## config.mk

```make
export PLATFORM = asap7
export DESIGN_NAME = edp_mul_seq
export DESIGN_NICKNAME = d
export VERILOG_FILES = /design/src/rtl/edp_mul_seq.sv
export SDC_FILE = /design/constraint.sdc
export NUM_CORES = 1
export LEC_CHECK = 0
export BUFFER_PORTS_ARGS = -buffer_cell BUFx2_ASAP7_75t_R
export CORE_ASPECT_RATIO = 0.8
export CORE_MARGIN = 1
export CORE_UTILIZATION = 40
export CORNER = BC
export DETAILED_ROUTE_END_ITERATION = 10
export GPL_TIMING_DRIVEN = 0
export SYNTH_ARGS = -nofsm -noshare
export SYNTH_HDL_FRONTEND = slang
export SYNTH_SLANG_ARGS = --single-unit
```

## constraint.sdc

```tcl
# times in ps, capacitances in fF
create_clock -name eboxClk -period 520 [get_ports eboxClk]
set_clock_uncertainty 5 [all_clocks]
set_input_delay 104 -clock eboxClk [delete_from_list [all_inputs] [get_ports eboxClk]]
set_output_delay 104 -clock eboxClk [all_outputs]
set_load 3 [all_outputs]
```

## src/rtl/edp_mul_seq.sv

```systemverilog
// Sequential shift-add multiplier: one product bit per clock, WIDTH steps, held until acknowledged.
// Define EDP_MUL_SEQ_OVF_EN to add the registered overflow output.
module edp_mul_seq #(
  parameter int WIDTH = 36
) (
  input  logic                           eboxClk,
  input  logic                           eboxReset_n,
  input  logic                           start,
  input  logic                           signedMode,
  input  logic [0:WIDTH-1]               BRin,
  input  logic [0:WIDTH-1]               MQin,
  input  logic                           abort,
  input  logic                           resultAck,
  output logic                           ready,
  output logic                           busy,
  output logic                           resultValid,
  output logic [0:WIDTH-1]               MUL_AR,
  output logic [0:WIDTH-1]               MUL_MQ,
  output logic [0:$clog2(WIDTH+1)-1]     stepCount
`ifdef EDP_MUL_SEQ_OVF_EN
  ,
  output logic                           overflow
`endif
);

  localparam int CW = $clog2(WIDTH + 1);

  // One-hot encoding so ready/busy/resultValid come straight from flops.
  typedef enum logic [2:0] {
    IDLE = 3'b001,
    RUN  = 3'b010,
    DONE = 3'b100
  } state_t;

  state_t            state_q, state_d;
  logic [WIDTH-1:0]  ar_q, mq_q, br_q;
  logic [CW-1:0]     cnt_q;
  logic              sgn_q;
  logic              steps_done;
  logic              last_step;
  logic [WIDTH:0]    ar_ext, addend, sum;

  assign steps_done = (cnt_q == CW'(WIDTH));
  assign last_step  = sgn_q && (cnt_q == CW'(WIDTH - 1));

  // NOTE: sequential state uses non-blocking assignments so every flop samples pre-edge values.
  always_ff @(posedge eboxClk) begin
    if (!eboxReset_n) state_q <= IDLE;
    else              state_q <= state_d;
  end

  // NOTE: always_comb blocks assign a default first so no path leaves a signal unassigned (no latch).
  always_comb begin
    state_d = state_q;
    unique case (state_q)
      IDLE:    if (start) state_d = RUN;
      RUN: begin
        if (abort)           state_d = IDLE;
        else if (steps_done) state_d = DONE;
      end
      DONE:    if (resultAck) state_d = IDLE;
      default: state_d = IDLE;
    endcase
  end

  always_comb begin
    ready       = state_q[0];
    busy        = state_q[1];
    resultValid = state_q[2];
  end

  // The signed-mode final step subtracts: the multiplier's top bit carries weight -2^(WIDTH-1).
  always_comb begin
    ar_ext = {sgn_q & ar_q[WIDTH-1], ar_q};
    addend = mq_q[0] ? {sgn_q & br_q[WIDTH-1], br_q} : '0;
    sum    = last_step ? (ar_ext - addend) : (ar_ext + addend);
  end

  // The WIDTH+1-bit sum already holds the sign/carry, so the shift-in fill bit falls off the top.
  always_ff @(posedge eboxClk) begin
    if (!eboxReset_n) begin
      ar_q  <= '0;
      mq_q  <= '0;
      br_q  <= '0;
      cnt_q <= '0;
      sgn_q <= 1'b0;
    end else begin
      unique case (state_q)
        IDLE: begin
          if (start) begin
            ar_q  <= '0;
            mq_q  <= MQin;
            br_q  <= BRin;
            cnt_q <= '0;
            sgn_q <= signedMode;
          end
        end
        RUN: begin
          if (!abort && !steps_done) begin
            ar_q  <= sum[WIDTH:1];
            mq_q  <= {sum[0], mq_q[WIDTH-1:1]};
            cnt_q <= cnt_q + CW'(1);
          end
        end
        default: ;
      endcase
    end
  end

`ifdef EDP_MUL_SEQ_OVF_EN
  // Evaluated on the edge entering DONE, when AR/MQ already hold the final product.
  always_ff @(posedge eboxClk) begin
    if (!eboxReset_n) begin
      overflow <= 1'b0;
    end else if (state_q == IDLE && start) begin
      overflow <= 1'b0;
    end else if (state_q == RUN && !abort && steps_done) begin
      overflow <= sgn_q ? (ar_q != {WIDTH{mq_q[WIDTH-1]}}) : (ar_q != '0);
    end
  end
`endif

  assign MUL_AR    = ar_q;
  assign MUL_MQ    = mq_q;
  assign stepCount = cnt_q;

endmodule
```

Yosys cells after proc, flatten, opt, wreduce, memory -nomap -nowiden
Cells that the tools add are included.
- reduce and logical (&&, ||, !) cells: 8
- equal/unequal tests: 9
- $add $sub $neg: 3
- muxes and demuxes: 16
- bitwise operators: 2
- operators with widths (kind ; count):
    two-way mux 36 bit ; 4
    one-hot mux 36 bit (2 select lines) ; 2
    two-way mux 37 bit ; 2
    adder 37 bit ; 1
    subtractor 37 bit ; 1
    == test 6 bit, second input constant ; 2
    two-way mux 3 bit ; 4
    two-way mux 6 bit ; 2
    one-hot mux 6 bit (2 select lines) ; 1
    one-hot mux 3 bit (3 select lines) ; 1
    adder 6 x 1 -> 6 bit, second input constant ; 1
    != test 2 bit, second input constant ; 3
    AND reduction 3 bit ; 2
    == test 3 x 1 -> 1 bit, second input constant ; 1
    == test 3 x 2 -> 1 bit, second input constant ; 1
    == test 3 bit, second input constant ; 1
    != test 3 bit, second input constant ; 1
    bitwise AND 1 bit ; 2
    logical AND 1 bit ; 2
    zero test 1 bit ; 2
    AND reduction 2 bit ; 1
    nonzero test 2 bit ; 1
- output and inout bits: 81
- register bits: 118

Longest topological paths before layout
Gate-level depths: netlist (run 1).
- depth after elaboration: 6
- gate-level depth with buffers: 21
- mapped depth without buffers: 19

Worst setup path before layout (run 1)
No wires, ideal clock.
- kind: register to register
- start point: register cnt_q[3], in the netlist stepCount[2]
- end point: register ar_q[34], in the netlist MUL_AR[1]
- path slack: 23.3 ps
- library setup time: 12.7 ps
- required time: 502.3 ps
- cell stages (with the launch flop): 22
- arrival: 479.0 ps
- cell sequence: DFFHQNx1 -> AND2x2 -> AND5x2 -> BUFx2 -> BUFx2 -> NOR2x1 -> XNOR2x2 -> NAND2x1 -> FAx1 -> INVx1 -> FAx1 -> AND2x2 -> OR3x1 -> AO31x2 -> OA211x2 -> OA22x2 -> OR4x1 -> AND2x4 -> OR4x1 -> OA211x2 -> XNOR2x1 -> OAI22x1
- cells in the longest elaborated chain, start to end: 5
- elaborated cells on any way between the ends: 10
- classes of those cells: eq/ne: 3; mux: 3; reduce/logical: 4
- ends and longest elaborated chain (item ; line ; RTL):
    start, declared ; 37 ; logic [CW-1:0] cnt_q;
    start signal, assigned ; 102 ; cnt_q <= cnt_q + CW'(1);
    == test 6 bit, on equally long branches ; 44, 43 ;
    logical AND 1 bit / zero test 1 bit (equally long branches) ; 44, 99 ;
    two-way mux 37 bit / logical AND 1 bit (equally long branches) ; 76, 99 ;
    two-way mux 36 bit / != test 2 bit (equally long branches) ; -- ;
    one-hot mux 36 bit (2 select lines) / AND reduction 3 bit (equally long branches) ; -- ;
    end signal, assigned ; 100 ; ar_q <= sum[WIDTH:1];
    end, declared ; 36 ; logic [WIDTH-1:0] ar_q, mq_q, br_q;
Parallel ways exist; a longest one is shown, timed or not. The select of a mux whose other input is x is not followed.
A chain may end at the register's enable or synchronous reset.

Final worst setup path (run 1)
Same ends and word-level chain as after synthesis.

==> impl_metrics.csv, run 1 <==
group,metric,value,unit
pwr,part_of_the_total_power_dissipated_in_the_clock_network,0.293,
synthesis,synth_top_area_cell,"DFFHQNx1_ASAP7_75t_R",
finish,share_of_cells_above_drive_strength_1,0.548,
finish,finalNetCount,1351,
place,postPlaceCellArea,151,sq um
synthesis,ys_top_cells_by_count,"DFFHQNx1_ASAP7_75t_R, AND2x2_ASAP7_75t_R, INVx1_ASAP7_75t_R, OA211x2_ASAP7_75t_R, XNOR2x2_ASAP7_75t_R",
pwr,power.density,9350,nW/um^2
critical_path,path_cells,"AND2x2 > AND5x2 > BUFx6f > NOR2x1 > XNOR2x2 > NAND2x1 > FAx1 > INVx1 > FAx1 > AND2x2 > OR3x1 > AO31x2 > OA211x2 > OA22x2 > OR4x1 > AND2x4 > OR4x1 > OA211x2 > XNOR2x1 > OAI22x1",
timing,final.period_utilization,0.966,
pwr,seq_power_share,0.278,
cts,numCtsBuffers,17,
drt,routed_wire_length_per_instance,2.55,microns
timing,minimum_clock_period_after_layout,502,ps
critical_path,path_delay_family,"simple AND/OR/NAND/NOR gates",
die,placementRows,60,
place,gp_congestion,0.577,
critical_path,critical_path_cell_count,20,
critical_path,criticalPathCategory,"reg2reg",
timing,grt_setup_unrepaired,"false",
cts,tritoncts,"built",
drt,finalWirelength,3570,microns
drt,dr.max_layer_used,"M5",
synthesis,count_of_different_cell_masters_after_synthesis,43,
finish,area_overhead_vs_synth,14.9,%
drt,m4WireLength,353,microns
critical_path,cp-end-kind,"register",
synthesis,synth_fp_nets,1177,
pwr,finalPower,1.46,mW
critical_path,reg2regPathDepth,20,
die,dieWidth,22.6,microns
cts,clkTransAtPathRegs,11,ps
place,dp_worst_slack,-20.4,ps
timing,setup-violations-final,0,
timing,worst_slew_margin_rel,0.771,
critical_path,data_required_time_at_the_worst_endpoint,564,ps
pwr,combPwrFrac,0.429,
place,placement.io_buffers,157,
drt,ant_nets,0,
finish,n_antenna_cell,0,
synthesis,synthesis.area_per_instance,0.124,sq um
cts,cts-root-buf,"BUFx4_ASAP7_75t_R",
cts,cts_max_path_buffers,2,
finish,fillers,1868,
synthesis,synthTopCellsByArea,"DFFHQNx1_ASAP7_75t_R, XNOR2x2_ASAP7_75t_R, OA211x2_ASAP7_75t_R",
global_route,globalRouteTotalUtil,0.103,
drt,detail_route.vias_per_cell,7.86,
synthesis,yosysMostFrequentCell,"DFFHQNx1_ASAP7_75t_R",
drt,wl_m2,1600,microns
pwr,peakVddDrop,2.89,mV
die,floorplan.die_area,418,sq um
timing,number_of_hold_violations_in_the_final_report,0,
synthesis,synthesis.yosys.warnings,1,
cts,clkSinkCount,118,
place,dp_hpwl,2830,microns
synthesis,synth.ff_latch_count,118,
timing,fin_ws,17.8,ps
synthesis,syn_area,136,sq um
pwr,leakage,112,nW
finish,finalCoreUtilization,0.468,
critical_path,timing.critical_path.fanout_max,19,
critical_path,worst_path_largest_cell_delay,49,ps
global_route,grt_remaining_overflow,0,
pwr,power_switching,473,uW
worst_hold_path,worstHoldPathType,"reg2reg",
pwr,cell_internal_pwr,986,uW
critical_path,crit_path_top_delay_cell,"DFFHQNx1_ASAP7_75t_R",
cts,cts.htree.levels,4,
outcome,outcome,"finished clean",
flow_run,max_cap_viols,0,
global_route,first_global_vias,9794,
timing,pin_slew_with_the_least_headroom_to_its_limit,73.1,ps
synthesis,synthArstFlopShare,0,
drt,m3_wirelength,1520,microns
die,floorplan.io_pins,159,
cts,clock_insertion_delay_at_the_later_pin_of_the_skew_report,65,ps
cts,cts_setup_buffers,0,
drt,first_pass_iters,4,
synthesis,synthCells,1097,
die,core_area,333,sq um
critical_path,cp.buffers_inverters,2,
die,floorplan.initialDensity,0.408,
drt,total_number_of_vias,11000,
global_route,largest_net_degree_at_the_start_of_global_routing,20,
cts,cts_hold_buf,0,
timing,hold_slack,35.4,ps
finish,post-route-cell-area,156,sq um
die,die_y,18.5,microns
timing,drv_slew,0,
pwr,net_sw_frac,0.324,
synthesis,sequential_element_share_of_the_synthesized_area,0.253,
drt,first_iter_violations,282,
synthesis,synth_top_area_frac,0.253,
worst_hold_path,holdPathStages,1,
critical_path,cp.arrival,546,ps
timing,fmax,1.99,GHz
critical_path,timing.critical_path.from_type,"register",
synthesis,ys.flop_type,"DFFHQNx1_ASAP7_75t_R",
drt,drc,0,
global_route,grt_pass1_wl,5380,microns
-- state kept, by name, indices dropped and copies added, names as in the netlist --
register / flops
br_q: 36
stepCount: 6
MUL_AR: 36
state_q: 3
sgn_q: 1
MUL_MQ: 36
-- stage by stage --
| stage | cells | TNS (ps) |
|---|---|---|
| after floorplan | 1097 | 0 |
| after global placement | 1374 | -51.4 |
| after detailed placement | 1374 | -59.5 |
| after CTS | 1403 | 0 |
| after global routing | 1402 | 0 |
| final | 1402 | 0 |
-- power groups by stage --
stage / sequential, mW / clock [mW] / combinational, mW
floorplan: 0.411 / 0 / 0.543
CTS: 0.405 / 0.431 / 0.626
finish: 0.405 / 0.428 / 0.626
global placement: 0.415 / 0 / 0.623
global route: 0.407 / 0.444 / 0.650
detailed placement: 0.415 / 0 / 0.624
-- metal layers --
metal / vias up / global-route usage
M7: - / 0
M6: 0 / 0
M5: 0 / 0.0227
M4: 104 / 0.0367
M3: 648 / 0.177
M2: 6021 / 0.269
M1: 4240 / -
-- layout make-up --
type | count | area [sq um] | area share
Multi-Input combinational cell | 813 | 91.9 | 0.588
Sequential cell | 118 | 34.4 | 0.220
Timing Repair Buffer | 157 | 11.4 | 0.0733
Buffer | 66 | 5.16 | 0.0331
Clock buffer | 26 | 5.07 | 0.0325
Inverter | 98 | 4.32 | 0.0276
Tap cell | 120 | 3.50 | 0.0224
Clock inverter | 4 | 0.350 | 0.00224
-- kinds of logic (layout without fill, tap and decap cells) --
kind of cell / count (synthesis) / after routing / share of synthesized area
and+or+nand+nor: 383 / 383 / 0.257
AOI/OAI and AO/OA: 317 / 317 / 0.290
buffers and inverters: 166 / 351 / 0.0703
xor gates and xnor gates: 89 / 89 / 0.105
DFF: 118 / 118 / 0.253
adders and majority gates: 24 / 24 / 0.0243
-- path summary, 6_finish.rpt --
check	from	slack, ps	endpoint
setup / recovery	stepCount[2]	18	MUL_AR[1]
hold / removal	MUL_AR[9]	35	MUL_AR[9]
setup reg to reg	stepCount[2]	18	MUL_AR[1]
hold reg to reg	MUL_AR[9]	35	MUL_AR[9]
-- what timing repair did --
item                       in CTS  in global routing
gates resized for setup         1                  2
gates cloned                    0                  0
pin swaps                       0                  1
setup endpoints to repair       5                  2
-- cell usage in the layout (no fill, tap or decap), drive strengths merged, types with 2 or more instances in the layout --
cell    netlist  layout
OA22          3       3
NAND2        76      76
OA211        94      94
OA21         55      55
AND4         27      27
XNOR2        80      80
MAJ          22      22
NAND3         2       2
AO21         48      48
BUF          68     249
OR3          27      27
AOI21         6       6
NOR2         44      44
OAI22        15      15
AND2         97      97
AND5          6       6
AO32         22      22
INV          98     102
XOR2          9       9
OAI21        11      11
AO221        36      36
FA            2       2
OR5           8       8
OR2          61      61
AND3         23      23
DFFHQN      118     118
OR4          11      11
AO31         22      22
Power figures use the tool's default switching activity.
==> run 2, diff against run 1 <==
CORE_ASPECT_RATIO = 1.25   (was 0.8)
==> run 2 against run 1 <==
  * Global-route usage shrank 0.17 points
  * Setup slack worse by 8.6 ps
  * Non-clock buffer count is the same
  * Via count shrank 2.5%
  * Cell count increased by 2.4%
  * Total power is 0.52% higher
  * Flip-flop and latch count unchanged
  * Sequential share of layout area fell by 0.18 points
  * Utilization down 0.096 points
  * Clock-buffer cell count is 4 lower
  * Critical path type unchanged
  * Critical endpoint unchanged
  * Combinational power hardly changed
  * Wire length decreased by 2.4%
==> impl_metrics.csv, run 2 (same netlist as run 1, synthesis figures left out) <==
group,metric,value,unit
outcome,outcome,"finished clean",
timing,finalSetupTns,0,ps
cts,tritoncts,"built",
critical_path,data_required_time_at_the_worst_endpoint,563,ps
worst_hold_path,worstHoldPathType,"reg2reg",
cts,clkTransAtPathRegs,12,ps
critical_path,timing.critical_path.from_type,"register",
global_route,first_global_vias,10100,
timing,final.period_utilization,0.982,
drt,first_iter_violations,218,
drt,detail_route.vias_per_cell,7.48,
timing,number_of_hold_violations_in_the_final_report,0,
timing,pin_slew_with_the_least_headroom_to_its_limit,72.6,ps
drt,first_pass_iters,4,
drt,routed_wire_length_per_instance,2.43,microns
finish,post-route-cell-area,157,sq um
flow_run,max_cap_viols,0,
cts,clock_insertion_delay_at_the_later_pin_of_the_skew_report,65,ps
timing,drv_slew,0,
finish,fillers,1863,
drt,finalWirelength,3480,microns
die,die_y,22.6,microns
finish,stdcell_count,1436,
pwr,leakage,113,nW
place,postPlaceCellArea,152,sq um
pwr,peakVddDrop,2.95,mV
timing,setup-violations-final,0,
global_route,globalRouteTotalUtil,0.101,
die,floorplan.die_area,418,sq um
critical_path,rrSetupSlack,9,ps
place,gp_congestion,0.568,
timing,fin_ws,9.10,ps
die,floorplan.initialDensity,0.403,
critical_path,criticalPathCategory,"reg2reg",
finish,finalNetCount,1351,
finish,most_frequent_standard_cell_in_the_layout_excluding_fill_and_tap_cells,"BUFx2_ASAP7_75t_R",
die,placementRows,76,
timing,worst_slew_margin_rel,0.773,
place,post-place-cells,1406,
finish,area_overhead_vs_synth,15.9,%
pwr,finalPower,1.47,mW
finish,finalCoreUtilization,0.467,
critical_path,cp-end-kind,"register",
finish,final_cell_mix,"BUFx2_ASAP7_75t_R, DFFHQNx1_ASAP7_75t_R, INVx1_ASAP7_75t_R, AND2x2_ASAP7_75t_R, OA211x2_ASAP7_75t_R",
finish,n_antenna_cell,0,
timing,fmax,1.96,GHz
global_route,grt_pass1_wl,5320,microns
drt,drc,0,
cts,cts.htree.levels,4,
pwr,power.density,9310,nW/um^2
cts,cts_setup_buffers,0,
place,dp_hpwl,2830,microns
global_route,grt_remaining_overflow,0,
drt,total_number_of_vias,10700,
place,dp_worst_slack,-17.4,ps
cts,cts-root-buf,"BUFx4_ASAP7_75t_R",
cts,clkSinkCount,118,
die,floorplan.io_pins,159,
global_route,largest_net_degree_at_the_start_of_global_routing,20,
die,core_area,337,sq um
cts,cts_max_path_buffers,2,
critical_path,timing.critical_path.fanout_max,19,
timing,minimum_clock_period_after_layout,511,ps
timing,hold_slack,35.1,ps
place,placement.io_buffers,157,
cts,cts_hold_buf,0,
finish,share_of_cells_above_drive_strength_1,0.550,
cts,numCtsBuffers,17,
die,dieWidth,18.5,microns
critical_path,cp.arrival,554,ps
drt,ant_nets,0,
[run 2: cell count changes in the layout (fill, tap and decap cells not counted), moves of 2 or more]
cell,delta
INVx6_ASAP7_75t_R,+4
BUFx12_ASAP7_75t_R,-3
BUFx2_ASAP7_75t_R,-2
INVx3_ASAP7_75t_R,+2
[run 2: routing by layer]
layer  wire length, microns  global-route usage  vias up
M7                        0                   0        -
M2                     1300               0.204     5872
M1                        -                   -     4244
M3                     1790               0.219      540
M5                       72              0.0241        3
M6                        1                   0        0
M4                      324              0.0408       76
[run 2: area by class of cell]
class	count	area, sq um	share of cell area
repair buffers	157	11.4	0.0727
multi-input cells	813	91.9	0.583
clock buffers	22	4.67	0.0296
well taps	152	4.43	0.0281
flip-flops and latches	118	34.4	0.219
plain buffers	66	5.13	0.0326
clock inverters	10	1.18	0.00750
inverters	98	4.32	0.0274
[run 2: critical path, stage by stage (launching register included)]
cell                  delay [ps]
DFFHQNx2_ASAP7_75t_R          49
AND2x2_ASAP7_75t_R            18
AND5x2_ASAP7_75t_R            40
BUFx4f_ASAP7_75t_R            28
NOR2x1_ASAP7_75t_R            12
XNOR2x2_ASAP7_75t_R           20
NAND2x1_ASAP7_75t_R           11
FAx1_ASAP7_75t_R              26
INVx1_ASAP7_75t_R             17
FAx1_ASAP7_75t_R              23
AND2x2_ASAP7_75t_R            21
OR3x1_ASAP7_75t_R             22
AO31x2_ASAP7_75t_R            17
OA211x2_ASAP7_75t_R           27
OA22x2_ASAP7_75t_R            22
OR4x1_ASAP7_75t_R             28
AND2x4_ASAP7_75t_R            18
OR4x1_ASAP7_75t_R             24
OA211x2_ASAP7_75t_R           28
XNOR2x1_ASAP7_75t_R           17
OAI22x1_ASAP7_75t_R           11
[run 2: report_power, final]
| group | leakage [nW] | switching, mW | internal, mW | total (mW) |
|---|---|---|---|---|
| Combinational | 88.1 | 0.294 | 0.330 | 0.624 |
| Clock | 5.24 | 0.171 | 0.267 | 0.438 |
| Sequential | 19.2 | 0.0239 | 0.381 | 0.405 |
| Total | 113 | 0.489 | 0.978 | 1.47 |
[run 2: final timing paths]
path                             endpoint  cells after the start         start
worst min-delay path            MUL_AR[3]                      1     MUL_AR[3]
worst max register to register  MUL_AR[1]                     20  stepCount[2]
worst max-delay path            MUL_AR[1]                     20  stepCount[2]
worst min register to register  MUL_AR[3]                      1     MUL_AR[3]
[run 2: timing repair]
item,in CTS,in global routing
endpoints found under the setup margin,5,2
gates cloned,0,0
pin swaps,0,1
gates resized for setup,1,2
==> run 3, diff against run 2 <==
ABC_CLOCK_PERIOD_IN_PS = 440   (was unset)
clock period = 440 ps   (was 520 ps; I/O delays follow)
==> run 3 against run 2 <==
  * Critical path type unchanged
  * Non-clock buffer count rose by 15
  * Clock power up 18%
  * Via count is 0.17% higher
  * Cell count is 0.97% higher
  * Sequential share of layout area decreased by 0.16 points
  * Flip-flop and latch count did not move
  * Maximum frequency increased by 15%
  * Critical path depth fell by 1
  * The flow now finishes with violations (setup timing)
  * Largest cell class unchanged
  * Global-route usage rose by 0.15 points
  * Wire length increased by 1.6%
  * First-iteration DRC count is 25% higher
==> impl_metrics.csv, run 3 (same netlist as run 1, synthesis figures left out) <==
group,metric,value,unit
drt,first_pass_iters,5,
worst_hold_path,holdPathStages,1,
timing,hold_slack,35.7,ps
timing,drv_slew,0,
timing,final.period_utilization,1.01,
global_route,grt_remaining_overflow,0,
critical_path,cp-startpoint,"sgn_q",
die,placementRows,76,
critical_path,reg2regPathDepth,19,
cts,tritoncts,"built",
die,core_area,337,sq um
pwr,peakVddDrop,3.20,mV
outcome,outcome,"complete, but fails checks",
timing,minimum_clock_period_after_layout,445,ps
drt,drc,0,
cts,clock_insertion_delay_at_the_later_pin_of_the_skew_report,64,ps
place,dp_worst_slack,-73.6,ps
timing,pin_slew_with_the_least_headroom_to_its_limit,56.4,ps
finish,n_antenna_cell,0,
finish,most_frequent_standard_cell_in_the_layout_excluding_fill_and_tap_cells,"BUFx2_ASAP7_75t_R",
worst_hold_path,min-delay-start,"MUL_AR[3]",
outcome,failed_checks,"setup timing",
critical_path,worstReg2RegStart,"sgn_q",
finish,area_overhead_vs_synth,16.8,%
critical_path,timing.critical_path.from_type,"register",
cts,cts-root-buf,"BUFx4_ASAP7_75t_R",
timing,grt_setup_unrepaired,"true",
timing,number_of_hold_violations_in_the_final_report,0,
cts,cts_max_path_buffers,2,
timing,worst_slew_margin_rel,0.824,
critical_path,rrSetupSlack,-5,ps
drt,detail_route.vias_per_cell,7.42,
finish,share_of_cells_above_drive_strength_1,0.556,
critical_path,cp.arrival,490,ps
pwr,leakage,115,nW
cts,cts.htree.levels,4,
critical_path,data_required_time_at_the_worst_endpoint,485,ps
worst_hold_path,worst_hold_path.endpoint,"MUL_AR[3]",
worst_hold_path,worstHoldPathType,"reg2reg",
drt,m3_wirelength,1830,microns
drt,ant_nets,0,
cts,clkSinkCount,118,
critical_path,timing.critical_path.fanout_max,4,
place,placement.io_buffers,157,
timing,fmax,2.25,GHz
place,gp_congestion,0.567,
critical_path,rr_endpoint,"MUL_AR[1]",
die,floorplan.io_pins,159,
finish,final_cell_mix,"BUFx2_ASAP7_75t_R, DFFHQNx1_ASAP7_75t_R, INVx1_ASAP7_75t_R, AND2x2_ASAP7_75t_R, OA211x2_ASAP7_75t_R",
drt,m4WireLength,340,microns
critical_path,criticalPathCategory,"reg2reg",
drt,finalWirelength,3540,microns
die,die_y,22.6,microns
flow_run,max_cap_viols,0,
die,floorplan.initialDensity,0.403,
die,dieWidth,18.5,microns
global_route,grt_pass1_wl,5390,microns
die,floorplan.die_area,418,sq um
critical_path,cp-end-kind,"register",
global_route,largest_net_degree_at_the_start_of_global_routing,29,
timing,fin_ws,-5.36,ps
drt,wl_m2,1290,microns
place,dp_hpwl,2840,microns
cts,cts_hold_buf,0,
drt,first_iter_violations,273,
finish,finalNetCount,1366,
global_route,globalRouteTotalUtil,0.102,
global_route,first_global_vias,9970,
drt,dr.max_layer_used,"M6",
drt,routed_wire_length_per_instance,2.44,microns
drt,total_number_of_vias,10800,
timing,setup-violations-final,1,
cts,numCtsBuffers,17,
cts,clkTransAtPathRegs,11,ps
pwr,power.density,11000,nW/um^2
-- run 3: cell count changes in the layout (fill, tap and decap cells not counted), sizes merged --
cell / previous run / this run
CKINVDC: 1 / 0
BUF: 245 / 261
INV: 107 / 106
-- run 3: worst max path at each step --
stage          slack (ps)         to  depth (start not counted)
2_1_floorplan         -32  MUL_AR[1]                         21
3_3_place_gp          -70  MUL_AR[1]                         19
3_5_place_dp          -74  MUL_AR[1]                         19
4_1_cts               -12  MUL_AR[1]                         20
5_1_grt               -19  MUL_AR[1]                         19
6_report               -5  MUL_AR[1]                         19
-- run 3: power by group --
group,switching [mW],leakage (nW),internal (mW)
clock,0.193,5.19,0.323
sequential,0.0283,19.2,0.450
combinational,0.350,90.2,0.398
total,0.571,115,1.17
-- run 3: what timing repair did --
item,in CTS,in global routing
setup buffers,14,3
setup endpoints to repair,20,7
resized for setup,6,5
pin swaps,17,15
-- run 3: layer usage --
metal / track usage / vias to the layer above
M4: 0.0437 / 92
M2: 0.208 / 5850
M1: - / 4273
M3: 0.222 / 536
M7: 0 / -
M6: 0 / 0
M5: 0.0216 / 2
-- run 3: stage by stage --
stage / std cells / area (sq um) / TNS, ps / power, mW / utilization
CTS: 1448 / 158 / -14.9 / 1.75 / 0.471
global placement: 1406 / 152 / -603 / 1.23 / 0.451
finish: 1450 / 159 / -5.36 / 1.74 / 0.471
global route: 1450 / 159 / -33.2 / 1.79 / 0.471
floorplan: 1097 / 136 / -133 / 1.13 / -
detailed placement: 1406 / 152 / -643 / 1.23 / 0.451
-- run 3: final cells by class --
type / count / area, sq um
sequential: 118 / 34.4
fill: 1822 / 178
multi-input combinational: 813 / 91.9
clock inverter: 8 / 0.700
timing repair buffer: 174 / 12.9
tap: 152 / 4.43
clock buffer: 23 / 4.86
buffer: 64 / 5.10
inverter: 98 / 4.32
-- run 3: worst max-delay path: stages, from the launching register on --
cell,delay [ps]
DFFHQNx1_ASAP7_75t_R,40
INVx1_ASAP7_75t_R,21
AND5x2_ASAP7_75t_R,33
NOR2x2_ASAP7_75t_R,8
XNOR2x2_ASAP7_75t_R,19
NAND2x1_ASAP7_75t_R,10
FAx1_ASAP7_75t_R,21
INVx1_ASAP7_75t_R,17
FAx1_ASAP7_75t_R,21
AND2x2_ASAP7_75t_R,20
OR3x1_ASAP7_75t_R,20
AO31x2_ASAP7_75t_R,17
OA211x2_ASAP7_75t_R,26
OA22x2_ASAP7_75t_R,22
OR4x1_ASAP7_75t_R,29
AND2x4_ASAP7_75t_R,17
OR4x1_ASAP7_75t_R,24
OA211x2_ASAP7_75t_R,30
XNOR2x1_ASAP7_75t_R,17
OAI22x1_ASAP7_75t_R,11
